**config.mk**
```make
export PLATFORM = ihp-sg13g2
export DESIGN_NAME = uop_sequencer
export DESIGN_NICKNAME = d
export VERILOG_FILES = /design/src/rtl/uop_sequencer_pkg.sv /design/src/rtl/uop_rstack.sv /design/src/rtl/uop_sequencer.sv
export SDC_FILE = /design/constraint.sdc
export NUM_CORES = 1
export LEC_CHECK = 0
export BUFFER_PORTS_ARGS = -buffer_cell sg13g2_buf_2
export CORE_UTILIZATION = 60
export DETAILED_ROUTE_END_ITERATION = 8
export HOLD_SLACK_MARGIN = 0.03
export PLACE_DENSITY_LB_ADDON = 0.3
export SLEW_MARGIN = 20
export SYNTH_ARGS = -nofsm -noshare
export SYNTH_HDL_FRONTEND = slang
export SYNTH_SLANG_ARGS = --single-unit
```
**constraint.sdc**
```tcl
create_clock -name clk -period 2.2 [get_ports clk]
set_clock_uncertainty 0.1 [all_clocks]
set_input_delay 0.44 -clock clk [delete_from_list [all_inputs] [get_ports clk]]
set_output_delay 0.44 -clock clk [all_outputs]
set_load 0.02 [all_outputs]
```
**src/rtl/uop_sequencer_pkg.sv**
```systemverilog
// Shared encodings for the uop sequencer: sequencing-op field, FSM states
// and default ROM geometry.
package uop_sequencer_pkg;

  localparam int DEF_UOP_BUF_SIZE  = 256;
  localparam int DEF_UOP_BUF_WIDTH = 64;
  localparam int DEF_RSTACK_DEPTH  = 4;
  localparam int DEF_RESET_VECTOR  = 0;

  // Sequencing op lives in the top SEQ_OP_W bits; target follows directly below.
  localparam int SEQ_OP_W = 3;

  typedef enum logic [SEQ_OP_W-1:0] {
    OP_NEXT = 3'b000,
    OP_JUMP = 3'b001,
    OP_CALL = 3'b010,
    OP_RET  = 3'b011,
    OP_HALT = 3'b100
  } seq_op_e;

  localparam logic [1:0] ST_RUN  = 2'd0;
  localparam logic [1:0] ST_HALT = 2'd1;
  localparam logic [1:0] ST_ERR  = 2'd2;

endpackage

```
**src/rtl/uop_rstack.sv**
```systemverilog
// Return-address stack for the uop sequencer; only built when
// UOP_SEQ_RSTACK_EN is defined. Clear has priority over push/pop.
`ifdef UOP_SEQ_RSTACK_EN
module uop_rstack #(
  parameter int DEPTH = 4,
  parameter int DW    = 8
) (
  input  logic          clk,
  input  logic          reset,
  input  logic          clear,
  input  logic          push,
  input  logic          pop,
  input  logic [DW-1:0] data,
  output logic [DW-1:0] top,
  output logic          full,
  output logic          empty
);

  localparam int PW = $clog2(DEPTH);

  logic [DW-1:0] mem [DEPTH];
  logic [PW:0]   cnt;
  logic [PW-1:0] wr_idx;
  logic [PW-1:0] top_idx;

  assign wr_idx  = cnt[PW-1:0];
  assign top_idx = wr_idx - 1'b1;
  assign full    = (cnt == DEPTH[PW:0]);
  assign empty   = (cnt == '0);
  assign top     = mem[top_idx];

  always_ff @(posedge clk) begin
    if (!reset || clear) begin
      cnt <= '0;
    end else if (push && !full) begin
      mem[wr_idx] <= data;
      cnt         <= cnt + 1'b1;
    end else if (pop && !empty) begin
      cnt <= cnt - 1'b1;
    end
  end

endmodule
`endif

```
**src/rtl/uop_sequencer.sv**
```systemverilog
// Microcode sequencer: drives the uop ROM address, decodes sequencing ops and
// delivers uops over valid/stall. Return stack enabled by UOP_SEQ_RSTACK_EN.
//
// state   | meaning
// --------+--------------------------------------------------
// ST_RUN  | fetching sequentially, decoding accepted responses
// ST_HALT | HALT delivered, fetch idle until redirect/reset
// ST_ERR  | stack over/underflow or illegal op, output idle
module uop_sequencer
  import uop_sequencer_pkg::*;
#(
  parameter int UOP_BUF_SIZE  = DEF_UOP_BUF_SIZE,
  parameter int UOP_BUF_WIDTH = DEF_UOP_BUF_WIDTH,
  parameter int RSTACK_DEPTH  = DEF_RSTACK_DEPTH,
  parameter int RESET_VECTOR  = DEF_RESET_VECTOR,
  localparam int AW = $clog2(UOP_BUF_SIZE)
) (
  input  logic                     clk,
  input  logic                     reset,
  output logic [AW-1:0]            uop_addr,
  input  logic [UOP_BUF_WIDTH-1:0] uop,
  input  logic                     next_stalled,
  input  logic                     redirect_valid,
  input  logic [AW-1:0]            redirect_addr,
  output logic                     out_valid,
  output logic [UOP_BUF_WIDTH-1:0] out_uop,
  output logic [AW-1:0]            out_pc,
  output logic                     halted,
  output logic                     seq_error
);

  if (RSTACK_DEPTH < 2 || (RSTACK_DEPTH & (RSTACK_DEPTH - 1)) != 0) begin : g_bad_depth
    $error("RSTACK_DEPTH must be a power of two, at least 2");
  end

  logic [1:0]               state;
  logic [AW-1:0]            fa;
  logic                     rsp_valid;
  logic [AW-1:0]            rsp_pc;
  logic                     skid_valid;
  logic [UOP_BUF_WIDTH-1:0] skid_uop;
  logic [AW-1:0]            skid_pc;

  logic                     src_valid;
  logic [UOP_BUF_WIDTH-1:0] src_uop;
  logic [AW-1:0]            src_pc;
  logic                     out_free;
  logic                     accept;
  logic                     fetch_en;
  seq_op_e                  op;
  logic [AW-1:0]            jump_tgt;
  logic [AW-1:0]            next_fa;
  logic                     deliver;
  logic                     take;
  logic                     go_halt;
  logic                     go_err;

  // The skid entry, when present, is always older than any ROM response.
  assign src_valid = skid_valid | rsp_valid;
  assign src_uop   = skid_valid ? skid_uop : uop;
  assign src_pc    = skid_valid ? skid_pc  : rsp_pc;

  assign out_free = !out_valid || !next_stalled;
  assign accept   = (state == ST_RUN) && src_valid && out_free;
  assign op       = seq_op_e'(src_uop[UOP_BUF_WIDTH-1 -: SEQ_OP_W]);
  assign jump_tgt = src_uop[UOP_BUF_WIDTH-SEQ_OP_W-1 -: AW];

  // Stop fetching once a response would have nowhere to land next cycle.
  assign fetch_en = (state == ST_RUN) && (out_free || (!skid_valid && !rsp_valid));

`ifdef UOP_SEQ_RSTACK_EN
  logic          rs_push;
  logic          rs_pop;
  logic [AW-1:0] rs_top;
  logic          rs_full;
  logic          rs_empty;

  uop_rstack #(
    .DEPTH (RSTACK_DEPTH),
    .DW    (AW)
  ) u_rstack (
    .clk   (clk),
    .reset (reset),
    .clear (redirect_valid),
    .push  (rs_push),
    .pop   (rs_pop),
    .data  (src_pc + 1'b1),
    .top   (rs_top),
    .full  (rs_full),
    .empty (rs_empty)
  );
`endif

  always_comb begin
    deliver = 1'b0;
    take    = 1'b0;
    go_halt = 1'b0;
    go_err  = 1'b0;
    next_fa = jump_tgt;
`ifdef UOP_SEQ_RSTACK_EN
    rs_push = 1'b0;
    rs_pop  = 1'b0;
`endif
    if (accept) begin
      case (op)
        OP_NEXT: deliver = 1'b1;
        OP_JUMP: begin
          deliver = 1'b1;
          take    = 1'b1;
        end
`ifdef UOP_SEQ_RSTACK_EN
        OP_CALL: begin
          if (rs_full) begin
            go_err = 1'b1;
          end else begin
            deliver = 1'b1;
            take    = 1'b1;
            rs_push = 1'b1;
          end
        end
        OP_RET: begin
          if (rs_empty) begin
            go_err = 1'b1;
          end else begin
            deliver = 1'b1;
            take    = 1'b1;
            rs_pop  = 1'b1;
            next_fa = rs_top;
          end
        end
`endif
        OP_HALT: begin
          deliver = 1'b1;
          go_halt = 1'b1;
        end
        default: go_err = 1'b1;
      endcase
    end
  end

  always_ff @(posedge clk) begin
    if (!reset) begin
      state      <= ST_RUN;
      fa         <= RESET_VECTOR[AW-1:0];
      rsp_valid  <= 1'b0;
      rsp_pc     <= '0;
      skid_valid <= 1'b0;
      skid_uop   <= '0;
      skid_pc    <= '0;
      out_valid  <= 1'b0;
      out_uop    <= '0;
      out_pc     <= '0;
    end else if (redirect_valid) begin
      state      <= ST_RUN;
      fa         <= redirect_addr;
      rsp_valid  <= 1'b0;
      skid_valid <= 1'b0;
      out_valid  <= 1'b0;
    end else begin
      // Any flow change squashes the wrong-path fetch issued this cycle.
      if (go_err) begin
        state     <= ST_ERR;
        rsp_valid <= 1'b0;
      end else if (go_halt) begin
        state     <= ST_HALT;
        rsp_valid <= 1'b0;
      end else if (take) begin
        fa        <= next_fa;
        rsp_valid <= 1'b0;
      end else begin
        rsp_valid <= fetch_en;
        rsp_pc    <= fa;
        if (fetch_en) fa <= fa + 1'b1;
      end

      if (out_free) begin
        skid_valid <= 1'b0;
      end else if (rsp_valid && !skid_valid) begin
        skid_valid <= 1'b1;
        skid_uop   <= uop;
        skid_pc    <= rsp_pc;
      end

      if (out_free) begin
        out_valid <= deliver;
        if (deliver) begin
          out_uop <= src_uop;
          out_pc  <= src_pc;
        end
      end
    end
  end

  assign uop_addr  = fa;
  assign halted    = (state == ST_HALT);
  assign seq_error = (state == ST_ERR);

endmodule

```
After elaboration in Yosys (flattened, before gate mapping)
Cells that the tools add are included.

Flip-flop bits (word level): 165. Memories: 0. Input bits: 76. Output and inout bits: 83. Bits in latches: 0. Word-level logic and storage cells: 66. Memory bits (read-only): 0. Bits in writable memories: 0.

Add/sub/neg operators: 1. $lt $le $gt $ge: 0. Shift-type cells: 0. Equal/unequal tests: 6. Reductions and logical operators: 24. Mux-type cells: 17. Bitwise operators: 7. Divide/modulo/power cells: 0. Multiply operators: 0.

Operators by type and width (count): 2-to-1 mux 64 bit (1); 2-to-1 mux 8 bit (6); AND reduction 3 bit (3); OR reduction 3 bit (3); adder 8 x 1 -> 8 bit (second input constant) (1); 2-to-1 mux 1 bit (8); NOT 1 bit (6); logical AND 1 bit (5); OR reduction 5 bit (1); zero test 1 bit (4); 2-to-1 mux 2 bit (2); != test 2 bit (second input constant) (2); AND reduction 4 bit (1); == test 3 x 1 -> 1 bit (second input constant) (1); == test 3 bit (second input constant) (1); zero test 3 bit (1); nonzero test 3 bit (1); == test 2 x 1 -> 1 bit (second input constant) (1); == test 2 bit (second input constant) (1); zero test 2 bit (1); logical OR 1 bit (2); nonzero test 2 bit (1); OR reduction 2 bit (1); OR 1 bit (1).

Longest topological paths before layout
Gate-level depths: netlist (run 1).

Word-level depth: 9. Gate-level depth with buffers: 10. Mapped depth without buffers: 6.

Least setup slack after synthesis (run 1)
Ideal clock, no wire load.

Kind: in2reg. From: input next_stalled. To: register fa[4] (netlist: uop_addr[4]). Data arrival time: 1.236 ns. Path buffers: 2. Setup slack: 0.741 ns. Required time: 1.977 ns. Stages: 8. Cells stage by stage: nand2_1 -> and3_1 -> buf_2 -> nand2b_1 -> buf_2 -> mux2_1 -> a221oi_1 -> nor2_1.

Longest elaborated chain between the ends: 8.

Ends and longest elaborated chain: start, declared (RTL line uop_sequencer.sv:22) `input logic next_stalled,`; zero test 1 bit * (RTL line uop_sequencer.sv:63) `assign out_free = !out_valid || !next_stalled;`; logical OR 1 bit * (RTL line uop_sequencer.sv:63); logical AND 1 bit (RTL line uop_sequencer.sv:64) `assign accept = (state == ST_RUN) && src_valid && out_free;`; 2-to-1 mux 1 bit (RTL line uop_sequencer.sv:104) `if (accept) begin`; 2-to-1 mux 8 bit (RTL line uop_sequencer.sv:167) `end else if (take) begin`; 2-to-1 mux 8 bit (RTL line uop_sequencer.sv:164) `end else if (go_halt) begin`; 2-to-1 mux 8 bit (RTL line uop_sequencer.sv:161) `if (go_err) begin`; 2-to-1 mux 8 bit (RTL line uop_sequencer.sv:153) `end else if (redirect_valid) begin`; end signal, assigned (RTL line uop_sequencer.sv:155) `fa <= redirect_addr;`; end signal, assigned (RTL line uop_sequencer.sv:168) `fa <= next_fa;`; end signal, assigned (RTL line uop_sequencer.sv:173) `if (fetch_en) fa <= fa + 1'b1;`; end, declared (RTL line uop_sequencer.sv:37) `logic [AW-1:0] fa;`.

Mark *: on every way between the ends. The rest lies on a longest branch, timed or not. The select of a mux whose other input is x is not followed. A chain may end at the register's enable or synchronous reset.

Worst setup path after layout (run 1)
From: register skid_valid. To: register out_uop[30].

Longest elaborated chain between the ends: 6.

Ends and longest elaborated chain: start, declared (RTL line uop_sequencer.sv:40) `logic skid_valid;`; start signal, assigned (RTL line uop_sequencer.sv:147) `skid_valid <= 1'b0;`; start signal, assigned (RTL line uop_sequencer.sv:157) `skid_valid <= 1'b0;`; start signal, assigned (RTL line uop_sequencer.sv:177) `skid_valid <= 1'b0;`; 2-to-1 mux 64 bit (RTL line uop_sequencer.sv:60) `assign src_uop = skid_valid ? skid_uop : uop;`; == test 3 bit, or another cell as far along (RTL line uop_sequencer.sv:105) `case (op)`; OR reduction 3 bit (no line); 2-to-1 mux 1 bit (RTL line uop_sequencer.sv:105); 2-to-1 mux 1 bit (RTL line uop_sequencer.sv:104); AND reduction 3 bit (no line); end signal, assigned (RTL line uop_sequencer.sv:187) `out_uop <= src_uop;`; end, declared (RTL line uop_sequencer.sv:26) `output logic [UOP_BUF_WIDTH-1:0] out_uop,`.

Several ways; a longest one is shown, not always the timed one.

==> flow_summary.yaml, run 1 <==
timing:
  hold_slack_ns: 0.149
  worst_slew_margin_rel: 0.892
  finalWorstSetupSlack_ns: 0.365
  fin_crit_sh: 0.834
  grt_setup_unrepaired: "no"
  layout_min_cycle_time_ns: 1.84
  tns_ns: 0
  maxSlewViolCount: 0
  finalSetupViolations: 0
  drv_fanout: 1
  fmax_mhz: 545
  worstMarginPinSlew_ns: 0.270
  finalHoldViolations: 0
die:
  num_rows: 42
  core_area_um2: 25800
  io_pins: 159
  die_area_um2: 39200
  initial_core_util: 0.617
  die_w_um: 198
  die_h_um: 198
  nWellTaps: 0
setup_path:
  cp-end-kind: "register"
  r2r_start: "skid_valid"
  path_cells: "buf_2 -> mux2_2 -> mux2_1 -> nor3_2 -> buf_8 -> buf_2 -> buf_1 -> and2_1 -> nor3_2"
  cp.arrival_ns: 1.98
  crit_path_max_fanout: 8
  cp-start-kind: "register"
  rr_endpoint: "out_uop[30]"
  slowest_stage: "dfrbpq_1"
  rrSetupSlack_ns: 0.36
  path_depth: 9
  cp_data_required_time_ns: 2.34
  path_buf_inv: 4
  cpPeakStageDelay_ns: 0.24
  worstSetupPathType: "register to register"
  ff2ff_path_depth: 9
  path_delay_family: "buffers and inverters"
status:
  violations: "max-fanout violations"
  run_status: "finished, violations left"
pwr:
  combPwrFrac: 0.051
  leakage_nw: 501
  power_mw: 7.70
  p_switching_mw: 1.25
  ir_drop_v: 0.0124
  powerDensity_nw_per_um2: 385
  intPower_mw: 6.45
  seqPwrFrac: 0.541
  p_sw_frac: 0.162
  clkPwrFrac: 0.409
logic_synthesis:
  yosysSeqAreaShare: 0.507
  ys_ff_latch: 165
  post_synth_num_cell_types: 32
  synth_cells: 926
  synth.cell_area_um2: 15900
  syn_area_per_cell_um2: 17.2
  ys_warn_count: 1
clocking:
  postCtsSetupBuffers: 0
  cts_tree: "built"
  clk_pin_slew_ns: 0.03
  ctsHoldBuffers: 0
  insertion_delay_ns: 0.37
  root_buffer: "buf_8"
  h-tree-depth: 5
  clock-sinks: 165
  cts_resized: 0
  clockBufferDepth: 3
  cts_buffers: 49
global_routing:
  grt.total_usage: 0.102
  grt_max_degree: 17
  grt_pass1_vias: 7467
  overflow: 0
  grt_pass1_wl_mm: 46.9
  antenna_found_initial: 0
finish:
  num-fill-cells: 1082
  final_cell_mix: "171 x buf_2, 165 x dfrbpq_1, 165 x tiehi"
  syn2layout_area_growth_pct: 25.4
  fin_cells: 1343
  layout.nets: 1416
  layout_commonest_cell: "buf_2"
  drive_gt1_frac: 0.272
  post-route-util: 0.774
  num_antenna_cells: 0
  final_area_um2: 20000
job:
  max_cap_viol_count: 0
detailed_routing:
  via_per_inst: 5.28
  vias: 7088
  wl_metal3_mm: 12.9
  first_pass_iters: 4
  final_antenna_net_count: 0
  wl_metal4_um: 637
  drt_iter0_drc: 398
  wl_mm: 29.7
  routedWlPerCell_um: 22.1
  drc: 0
  wl_metal2_mm: 16.2
placed_design:
  dpl_worst_slack_ns: 0.295
  io_buffers: 158
  gp_congestion: 0.541
  place_area_um2: 18500
  dp.cells: 1289
  dpl.hpwl_mm: 22.9
hold_path:
  hp-start: "uop[2]"
  hp-class: "primary input to register"
  hold_depth: 3
  holdPathEnd: "skid_uop[2]"
worst max path at each step:
stage | from | endpoint | slack [ns]
2_1_floorplan | next_stalled | uop_addr[4] | 0.74
3_3_place_gp | uop[63] | out_uop[27] | 0.33
3_5_place_dp | uop[63] | out_uop[30] | 0.29
4_1_cts | skid_valid | out_uop[30] | 0.38
5_1_grt | skid_valid | out_uop[30] | 0.25
6_report | skid_valid | out_uop[30] | 0.36
state kept, by name, summed over array words and instances (netlist names):
register / cells
skid_uop: 64
out_uop: 64
rsp_pc: 8
out_pc: 8
state: 2
skid_pc: 8
uop_addr: 8
out_valid: 1
rsp_valid: 1
skid_valid: 1
cells by family after synthesis:
family | Yosys count | share of synthesized area
compound gates | 199 | 0.118
xor+xnor | 2 | 0.00182
simple gates | 462 | 0.289
other cells | 1 | 0.000455
buf+inv | 80 | 0.0637
flops | 165 | 0.507
mux | 17 | 0.0195
power by group through the flow:
stage / combinational, mW / sequential, mW / clock (mW)
after floorplan: 0.230 / 4.21 / 0
after global placement: 0.375 / 4.20 / 0
final: 0.390 / 4.16 / 3.15
after global routing: 0.430 / 4.17 / 3.33
after CTS: 0.385 / 4.16 / 3.18
after detailed placement: 0.382 / 4.20 / 0
layer usage:
metal,part of all wire,vias to the layer above,track usage
Metal4,0.021,2,0.00271
Metal1,-,3875,-
Metal3,0.43,130,0.160
Metal2,0.55,3081,0.254
Metal5,0.00044,-,0
synth_stat cells:
| library cell | count | area [um^2] |
|---|---|---|
| buf_2 | 19 | 172 |
| nand4_1 | 1 | 10.9 |
| and3_1 | 1 | 12.7 |
| buf_4 | 6 | 87.1 |
| nand2_1 | 85 | 617 |
| xnor2_1 | 2 | 29.0 |
| a22oi_1 | 5 | 54.2 |
| nor2b_1 | 70 | 635 |
| nand2_2 | 8 | 87.1 |
| nand2b_1 | 81 | 735 |
| and4_1 | 1 | 14.5 |
| mux2_2 | 1 | 20.0 |
| nor2_2 | 63 | 686 |
| a21o_1 | 2 | 25.4 |
| o21ai_1 | 23 | 209 |
| mux2_1 | 16 | 290 |
| nor2_1 | 13 | 94.3 |
| nor4_1 | 1 | 10.9 |
| a221oi_1 | 3 | 43.5 |
| nor3_2 | 63 | 1030 |
| nor3_1 | 5 | 45.4 |
| or2_1 | 2 | 18.1 |
| buf_1 | 36 | 261 |
| nand3_1 | 3 | 27.2 |
| and2_1 | 65 | 590 |
| dfrbpq_1 | 165 | 8080 |
| a21oi_1 | 158 | 1430 |
| buf_8 | 4 | 94.3 |
| a21oi_2 | 8 | 116 |
| buf_16 | 8 | 363 |
| tiehi | 1 | 7.26 |
| inv_1 | 7 | 38.1 |
area by class of cell:
| class | instances | area [um^2] | area share |
|---|---|---|---|
| Clock inverter | 5 | 27.2 | 0.00136 |
| Timing Repair Buffer | 272 | 2310 | 0.115 |
| Sequential cell | 165 | 8080 | 0.404 |
| Inverter | 7 | 38.1 | 0.00191 |
| Tie cell | 165 | 1200 | 0.0599 |
| Multi-Input combinational cell | 680 | 6830 | 0.342 |
| Clock buffer | 49 | 1500 | 0.0752 |
worst reg2reg max path, stage delays in order (launching register included):
cell and delay [ns]:
dfrbpq_1 0.24, buf_2 0.17, mux2_2 0.22, mux2_1 0.16, nor3_2 0.16, buf_8 0.14
buf_2 0.13, buf_1 0.22, and2_1 0.15, nor3_2 0.03
Note: power is estimated with default switching activity, not from simulation.
==> inputs of run 2 (changes only) <==
--- a/config.mk
+++ b/config.mk
@@ -6,7 +6,7 @@
 export NUM_CORES = 1
 export LEC_CHECK = 0
 export BUFFER_PORTS_ARGS = -buffer_cell sg13g2_buf_2
-export CORE_UTILIZATION = 60
+export CORE_UTILIZATION = 57
 export DETAILED_ROUTE_END_ITERATION = 8
 export HOLD_SLACK_MARGIN = 0.03
 export PLACE_DENSITY_LB_ADDON = 0.3
==> constraint.sdc (replaced) <==
create_clock -name clk -period 1.8 [get_ports clk]
set_clock_uncertainty 0.1 [all_clocks]
set_input_delay 0.36 -clock clk [delete_from_list [all_inputs] [get_ports clk]]
set_output_delay 0.36 -clock clk [all_outputs]
set_load 0.02 [all_outputs]
==> run 2 against run 1 <==
  * The run still ends with max-fanout violations unresolved
  * Combinational power grew 24%
  * Non-clock buffer count grew 7
  * Critical endpoint is now uop_addr[5]
  * Critical path depth shrank 1
  * Power grew 22%
  * Critical path type unchanged
  * Highest routed layer unchanged
  * Sequential cell count is the same
  * Core utilization shrank 2.9 points
  * Final cell count grew 0.52%
  * Hold slack lost 0.086 ns
  * Sequential share of layout area shrank 0.35 points
  * Global-route usage shrank 0.30 points
  * Largest power group unchanged
==> flow_summary.yaml, run 2 (synthesized netlist as in run 1, its figures left out) <==
detailed_routing:
  drt_iter0_drc: 377
  wl_metal4_mm: 1.02
  via_per_inst: 5.28
  wl_metal3_mm: 12.7
  wl_metal2_mm: 16.2
  vias: 7130
  routedWlPerCell_um: 22.2
  final_antenna_net_count: 0
  first_pass_iters: 4
  wl_mm: 29.9
  drc: 0
finish:
  post-route-util: 0.745
  num_antenna_cells: 0
  drive_gt1_frac: 0.277
  seqCellArea_um2: 8080
  largest_registers: "out_uop x64, skid_uop x64"
  multiInputGateArea_um2: 6830
  syn2layout_area_growth_pct: 26.5
  num-fill-cells: 1215
  layout_commonest_cell: "buf_2"
  layout.nets: 1423
  final_area_um2: 20200
  final_cell_mix: "172 x buf_2, 165 x dfrbpq_1, 165 x tiehi"
timing:
  fmax_mhz: 607
  layout_min_cycle_time_ns: 1.65
  worstMarginPinSlew_ns: 0.266
  finalHoldViolations: 0
  fin_crit_sh: 0.915
  maxSlewViolCount: 0
  tns_ns: 0
  drv_fanout: 1
  grt_setup_unrepaired: "no"
  finalWorstSetupSlack_ns: 0.153
  finalSetupViolations: 0
  worst_slew_margin_rel: 0.894
placed_design:
  gp_congestion: 0.530
  place_area_um2: 18600
  dpl_worst_slack_ns: 0.0801
  io_buffers: 158
  dpl.hpwl_mm: 23.4
clocking:
  cts_resized: 0
  postCtsSetupBuffers: 0
  insertion_delay_ns: 0.37
  root_buffer: "buf_8"
  clockBufferDepth: 3
  h-tree-depth: 5
  ctsHoldBuffers: 0
  clk_pin_slew_ns: 0.03
  cts_tree: "built"
  cts_buffers: 49
  clock-sinks: 165
setup_path:
  worstSetupPathType: "register to register"
  cp-end-kind: "register"
  cp.arrival_ns: 1.79
  cp-start-kind: "register"
  ff2ff_path_depth: 8
  r2r_start: "skid_valid"
  cp_data_required_time_ns: 1.95
  rrSetupSlack_ns: 0.15
  crit_path_max_fanout: 8
  startpoint: "skid_valid"
die:
  die_h_um: 202
  initial_core_util: 0.589
  core_area_um2: 27100
  die_w_um: 202
  die_area_um2: 40900
  num_rows: 43
  nWellTaps: 0
  io_pins: 159
hold_path:
  hold_depth: 3
  hp-start: "uop[4]"
  hp-class: "primary input to register"
global_routing:
  grt_max_degree: 17
  grt.total_usage: 0.0985
  antenna_found_initial: 0
  grt_pass1_wl_mm: 47.9
  overflow: 0
  grt_pass1_vias: 7419
job:
  max_cap_viol_count: 0
status:
  run_status: "finished, violations left"
  violations: "max-fanout violations"
pwr:
  powerDensity_nw_per_um2: 467
  ir_drop_v: 0.00766
  leakage_nw: 565
## run 2: changes by cell type in the layout (fill, tap and decap cells not counted), sizes merged
| cell | change |
|---|---|
| buf | +7 |
## run 2: per-stage QoR
stage | instances | hold slack (ns) | total power, mW
5_1_grt | 1350 | 0.0332 | 9.68
6_report | 1350 | 0.0623 | 9.42
3_3_place_gp | 1296 | 0.168 | 5.60
2_1_floorplan | 1090 | 0.180 | 5.43
3_5_place_dp | 1296 | 0.180 | 5.61
4_1_cts | 1350 | 0.0385 | 9.45
## run 2: worst max-delay path, cell delays in order (launching register included)
cell and delay [ns]:
dfrbpq_1 0.27, buf_1 0.16, or2_1 0.11, nand3_1 0.10
buf_1 0.15, nor2_2 0.18, mux2_1 0.21, o21ai_1 0.14
a21oi_1 0.09
## run 2: path summary, 6_finish.rpt
| path | end |
|---|---|
| worst max-delay path | uop_addr[5] |
| worst min-delay path | skid_uop[4] |
| worst max register to register | uop_addr[5] |
| worst min register to register | out_uop[62] |
## run 2: metal layers
layer / share of wire / vias to the layer above / global-route usage
Metal5: 0.00070 / - / 0
Metal4: 0.034 / 2 / 0.00129
Metal3: 0.42 / 134 / 0.150
Metal2: 0.54 / 3113 / 0.255
Metal1: - / 3881 / -
## run 2: cell type report
type,count,area share
repair buffers,279,0.123
flip-flops and latches,165,0.401
tie cells,165,0.0594
clock buffers,49,0.0746
clock inverters,5,0.00135
multi-input cells,680,0.339
inverters,7,0.00189
## run 2: where the power goes
group	total [mW]	internal, mW	switching, mW
Sequential	5.09	5.05	0.0371
Combinational	0.485	0.203	0.282
Clock	3.85	2.64	1.20
Total	9.42	7.90	1.52
==> inputs of run 3 (changes only) <==
--- a/config.mk
+++ b/config.mk
@@ -7,9 +7,10 @@
 export LEC_CHECK = 0
 export BUFFER_PORTS_ARGS = -buffer_cell sg13g2_buf_2
 export CORE_UTILIZATION = 57
+export CTS_CLUSTER_DIAMETER = 100
 export DETAILED_ROUTE_END_ITERATION = 8
 export HOLD_SLACK_MARGIN = 0.03
-export PLACE_DENSITY_LB_ADDON = 0.3
+export PLACE_DENSITY = 0.86
 export SLEW_MARGIN = 20
 export SYNTH_ARGS = -nofsm -noshare
 export SYNTH_HDL_FRONTEND = slang
==> constraint.sdc (replaced) <==
create_clock -name clk -period 1.8 [get_ports clk]
set_clock_uncertainty 0.1 [all_clocks]
set_input_delay 0.36 -clock clk [delete_from_list [all_inputs] [get_ports clk]]
set_output_delay 0.36 -clock clk [all_outputs]
set_load 0.005 [all_outputs]
==> run 3 against run 2 <==
  * Non-clock buffer count rose by 3
  * Setup slack gained 0.011 ns
  * Critical endpoint is now rsp_pc[6]
  * Largest power group unchanged
  * Hold slack better by 0.0024 ns
  * Combinational power fell by 6.2%
  * Clock-buffer cell count stayed put
  * Cell area barely moved
  * Via count increased by 0.24%
  * Global-route usage grew 0.092 points
  * Critical path depth stayed put
  * Core utilization is essentially flat
  * The run still ends with max-fanout violations unresolved
  * Sequential cell count stayed put
==> flow_summary.yaml, run 3 (synthesized netlist as in run 1, its figures left out) <==
setup_path:
  cp_data_required_time_ns: 1.94
  worstSetupPathType: "register to register"
  crit_path_max_fanout: 8
  cp.arrival_ns: 1.77
  cp-end-kind: "register"
  cp-start-kind: "register"
detailed_routing:
  wl_metal2_mm: 16.7
  wl_metal3_mm: 12.9
  drc: 0
  via_per_inst: 5.28
  wl_metal4_um: 604
  routedWlPerCell_um: 22.3
  vias: 7147
  first_pass_iters: 4
  final_antenna_net_count: 0
  wl_mm: 30.2
  drt_iter0_drc: 409
timing:
  finalWorstSetupSlack_ns: 0.164
  fin_crit_sh: 0.909
  worstMarginPinSlew_ns: 0.257
  maxSlewViolCount: 0
  fmax_mhz: 611
  worst_slew_margin_rel: 0.897
  grt_setup_unrepaired: "no"
  tns_ns: 0
  finalSetupViolations: 0
  finalHoldViolations: 0
  drv_fanout: 1
  layout_min_cycle_time_ns: 1.64
pwr:
  powerDensity_nw_per_um2: 466
  ir_drop_v: 0.0121
  leakage_nw: 558
die:
  num_rows: 43
  die_area_um2: 40900
  io_pins: 159
  die_w_um: 202
  initial_core_util: 0.589
  die_h_um: 202
  nWellTaps: 0
  core_area_um2: 27100
clocking:
  clock-sinks: 165
  clk_pin_slew_ns: 0.03
  cts_buffers: 49
  insertion_delay_ns: 0.37
  root_buffer: "buf_8"
  clockBufferDepth: 3
  h-tree-depth: 5
  cts_tree: "built"
  postCtsSetupBuffers: 0
finish:
  final_cell_mix: "175 x buf_2, 165 x dfrbpq_1, 165 x tiehi"
  post-route-util: 0.745
  num_antenna_cells: 0
  largest_registers: "out_uop x64, skid_uop x64"
  syn2layout_area_growth_pct: 26.5
  layout_commonest_cell: "buf_2"
  drive_gt1_frac: 0.277
  layout.nets: 1426
hold_path:
  hp-class: "primary input to register"
global_routing:
  grt.total_usage: 0.0995
  grt_pass1_vias: 7463
  overflow: 0
  grt_max_degree: 17
  antenna_found_initial: 0
  grt_pass1_wl_mm: 48.3
status:
  run_status: "finished, violations left"
  violations: "max-fanout violations"
placed_design:
  io_buffers: 158
  gp_congestion: 0.526
  dpl.hpwl_mm: 23.2
  dpl_worst_slack_ns: 0.0670
job:
  max_cap_viol_count: 0
[run 3: final timing paths]
check / startpoint / endpoint / slack (ns) / depth (start not counted)
worst max-delay path: skid_valid / rsp_pc[6] / 0.16 / 8
worst min-delay path: uop[6] / skid_uop[6] / 0.06 / 3
worst max register to register: skid_valid / rsp_pc[6] / 0.16 / 8
worst min register to register: out_uop[62] / out_uop[62] / 0.18 / 2
[run 3: layout make-up]
cell class / instances / area, um^2
multi-input combinational: 680 / 6830
timing repair buffer: 282 / 2490
clock inverter: 5 / 27.2
fill: 1214 / 6900
inverter: 7 / 38.1
sequential: 165 / 8080
clock buffer: 49 / 1500
tie: 165 / 1200
[run 3: timing repair]
item,4_1_cts,5_1_grt
hold buffers,2,0
resized for setup,0,1
endpoints found under the hold margin,2,0
endpoints found under the setup margin,0,3
[run 3: metrics by stage]
step	hold WS, ns	std cells	instance area (um^2)	power (mW)
CTS	0.0307	1353	20200	9.42
finish	0.0647	1353	20200	9.39
detailed placement	0.167	1297	18600	5.57
floorplan	0.161	1090	17100	5.40
global placement	0.165	1297	18600	5.56
global route	0.0339	1353	20200	9.64
[run 3: routing by layer]
metal | global-route usage | part of all wire
Metal2 | 0.257 | 0.55
Metal3 | 0.152 | 0.43
Metal4 | 0.000647 | 0.020
Metal5 | 0 | 0
[run 3: report_power, final]
part           switching [mW]  internal [mW]
Sequential             0.0387           5.05
Clock                    1.20           2.64
Combinational           0.252          0.202
[run 3: critical path: stages, from the launching register on]
cell and delay, ns:
dfrbpq_1 0.24, buf_1 0.17, or2_1 0.12, nand3_1 0.10
buf_1 0.15, a21oi_1 0.20, buf_1 0.23, o21ai_1 0.11
a21oi_1 0.09
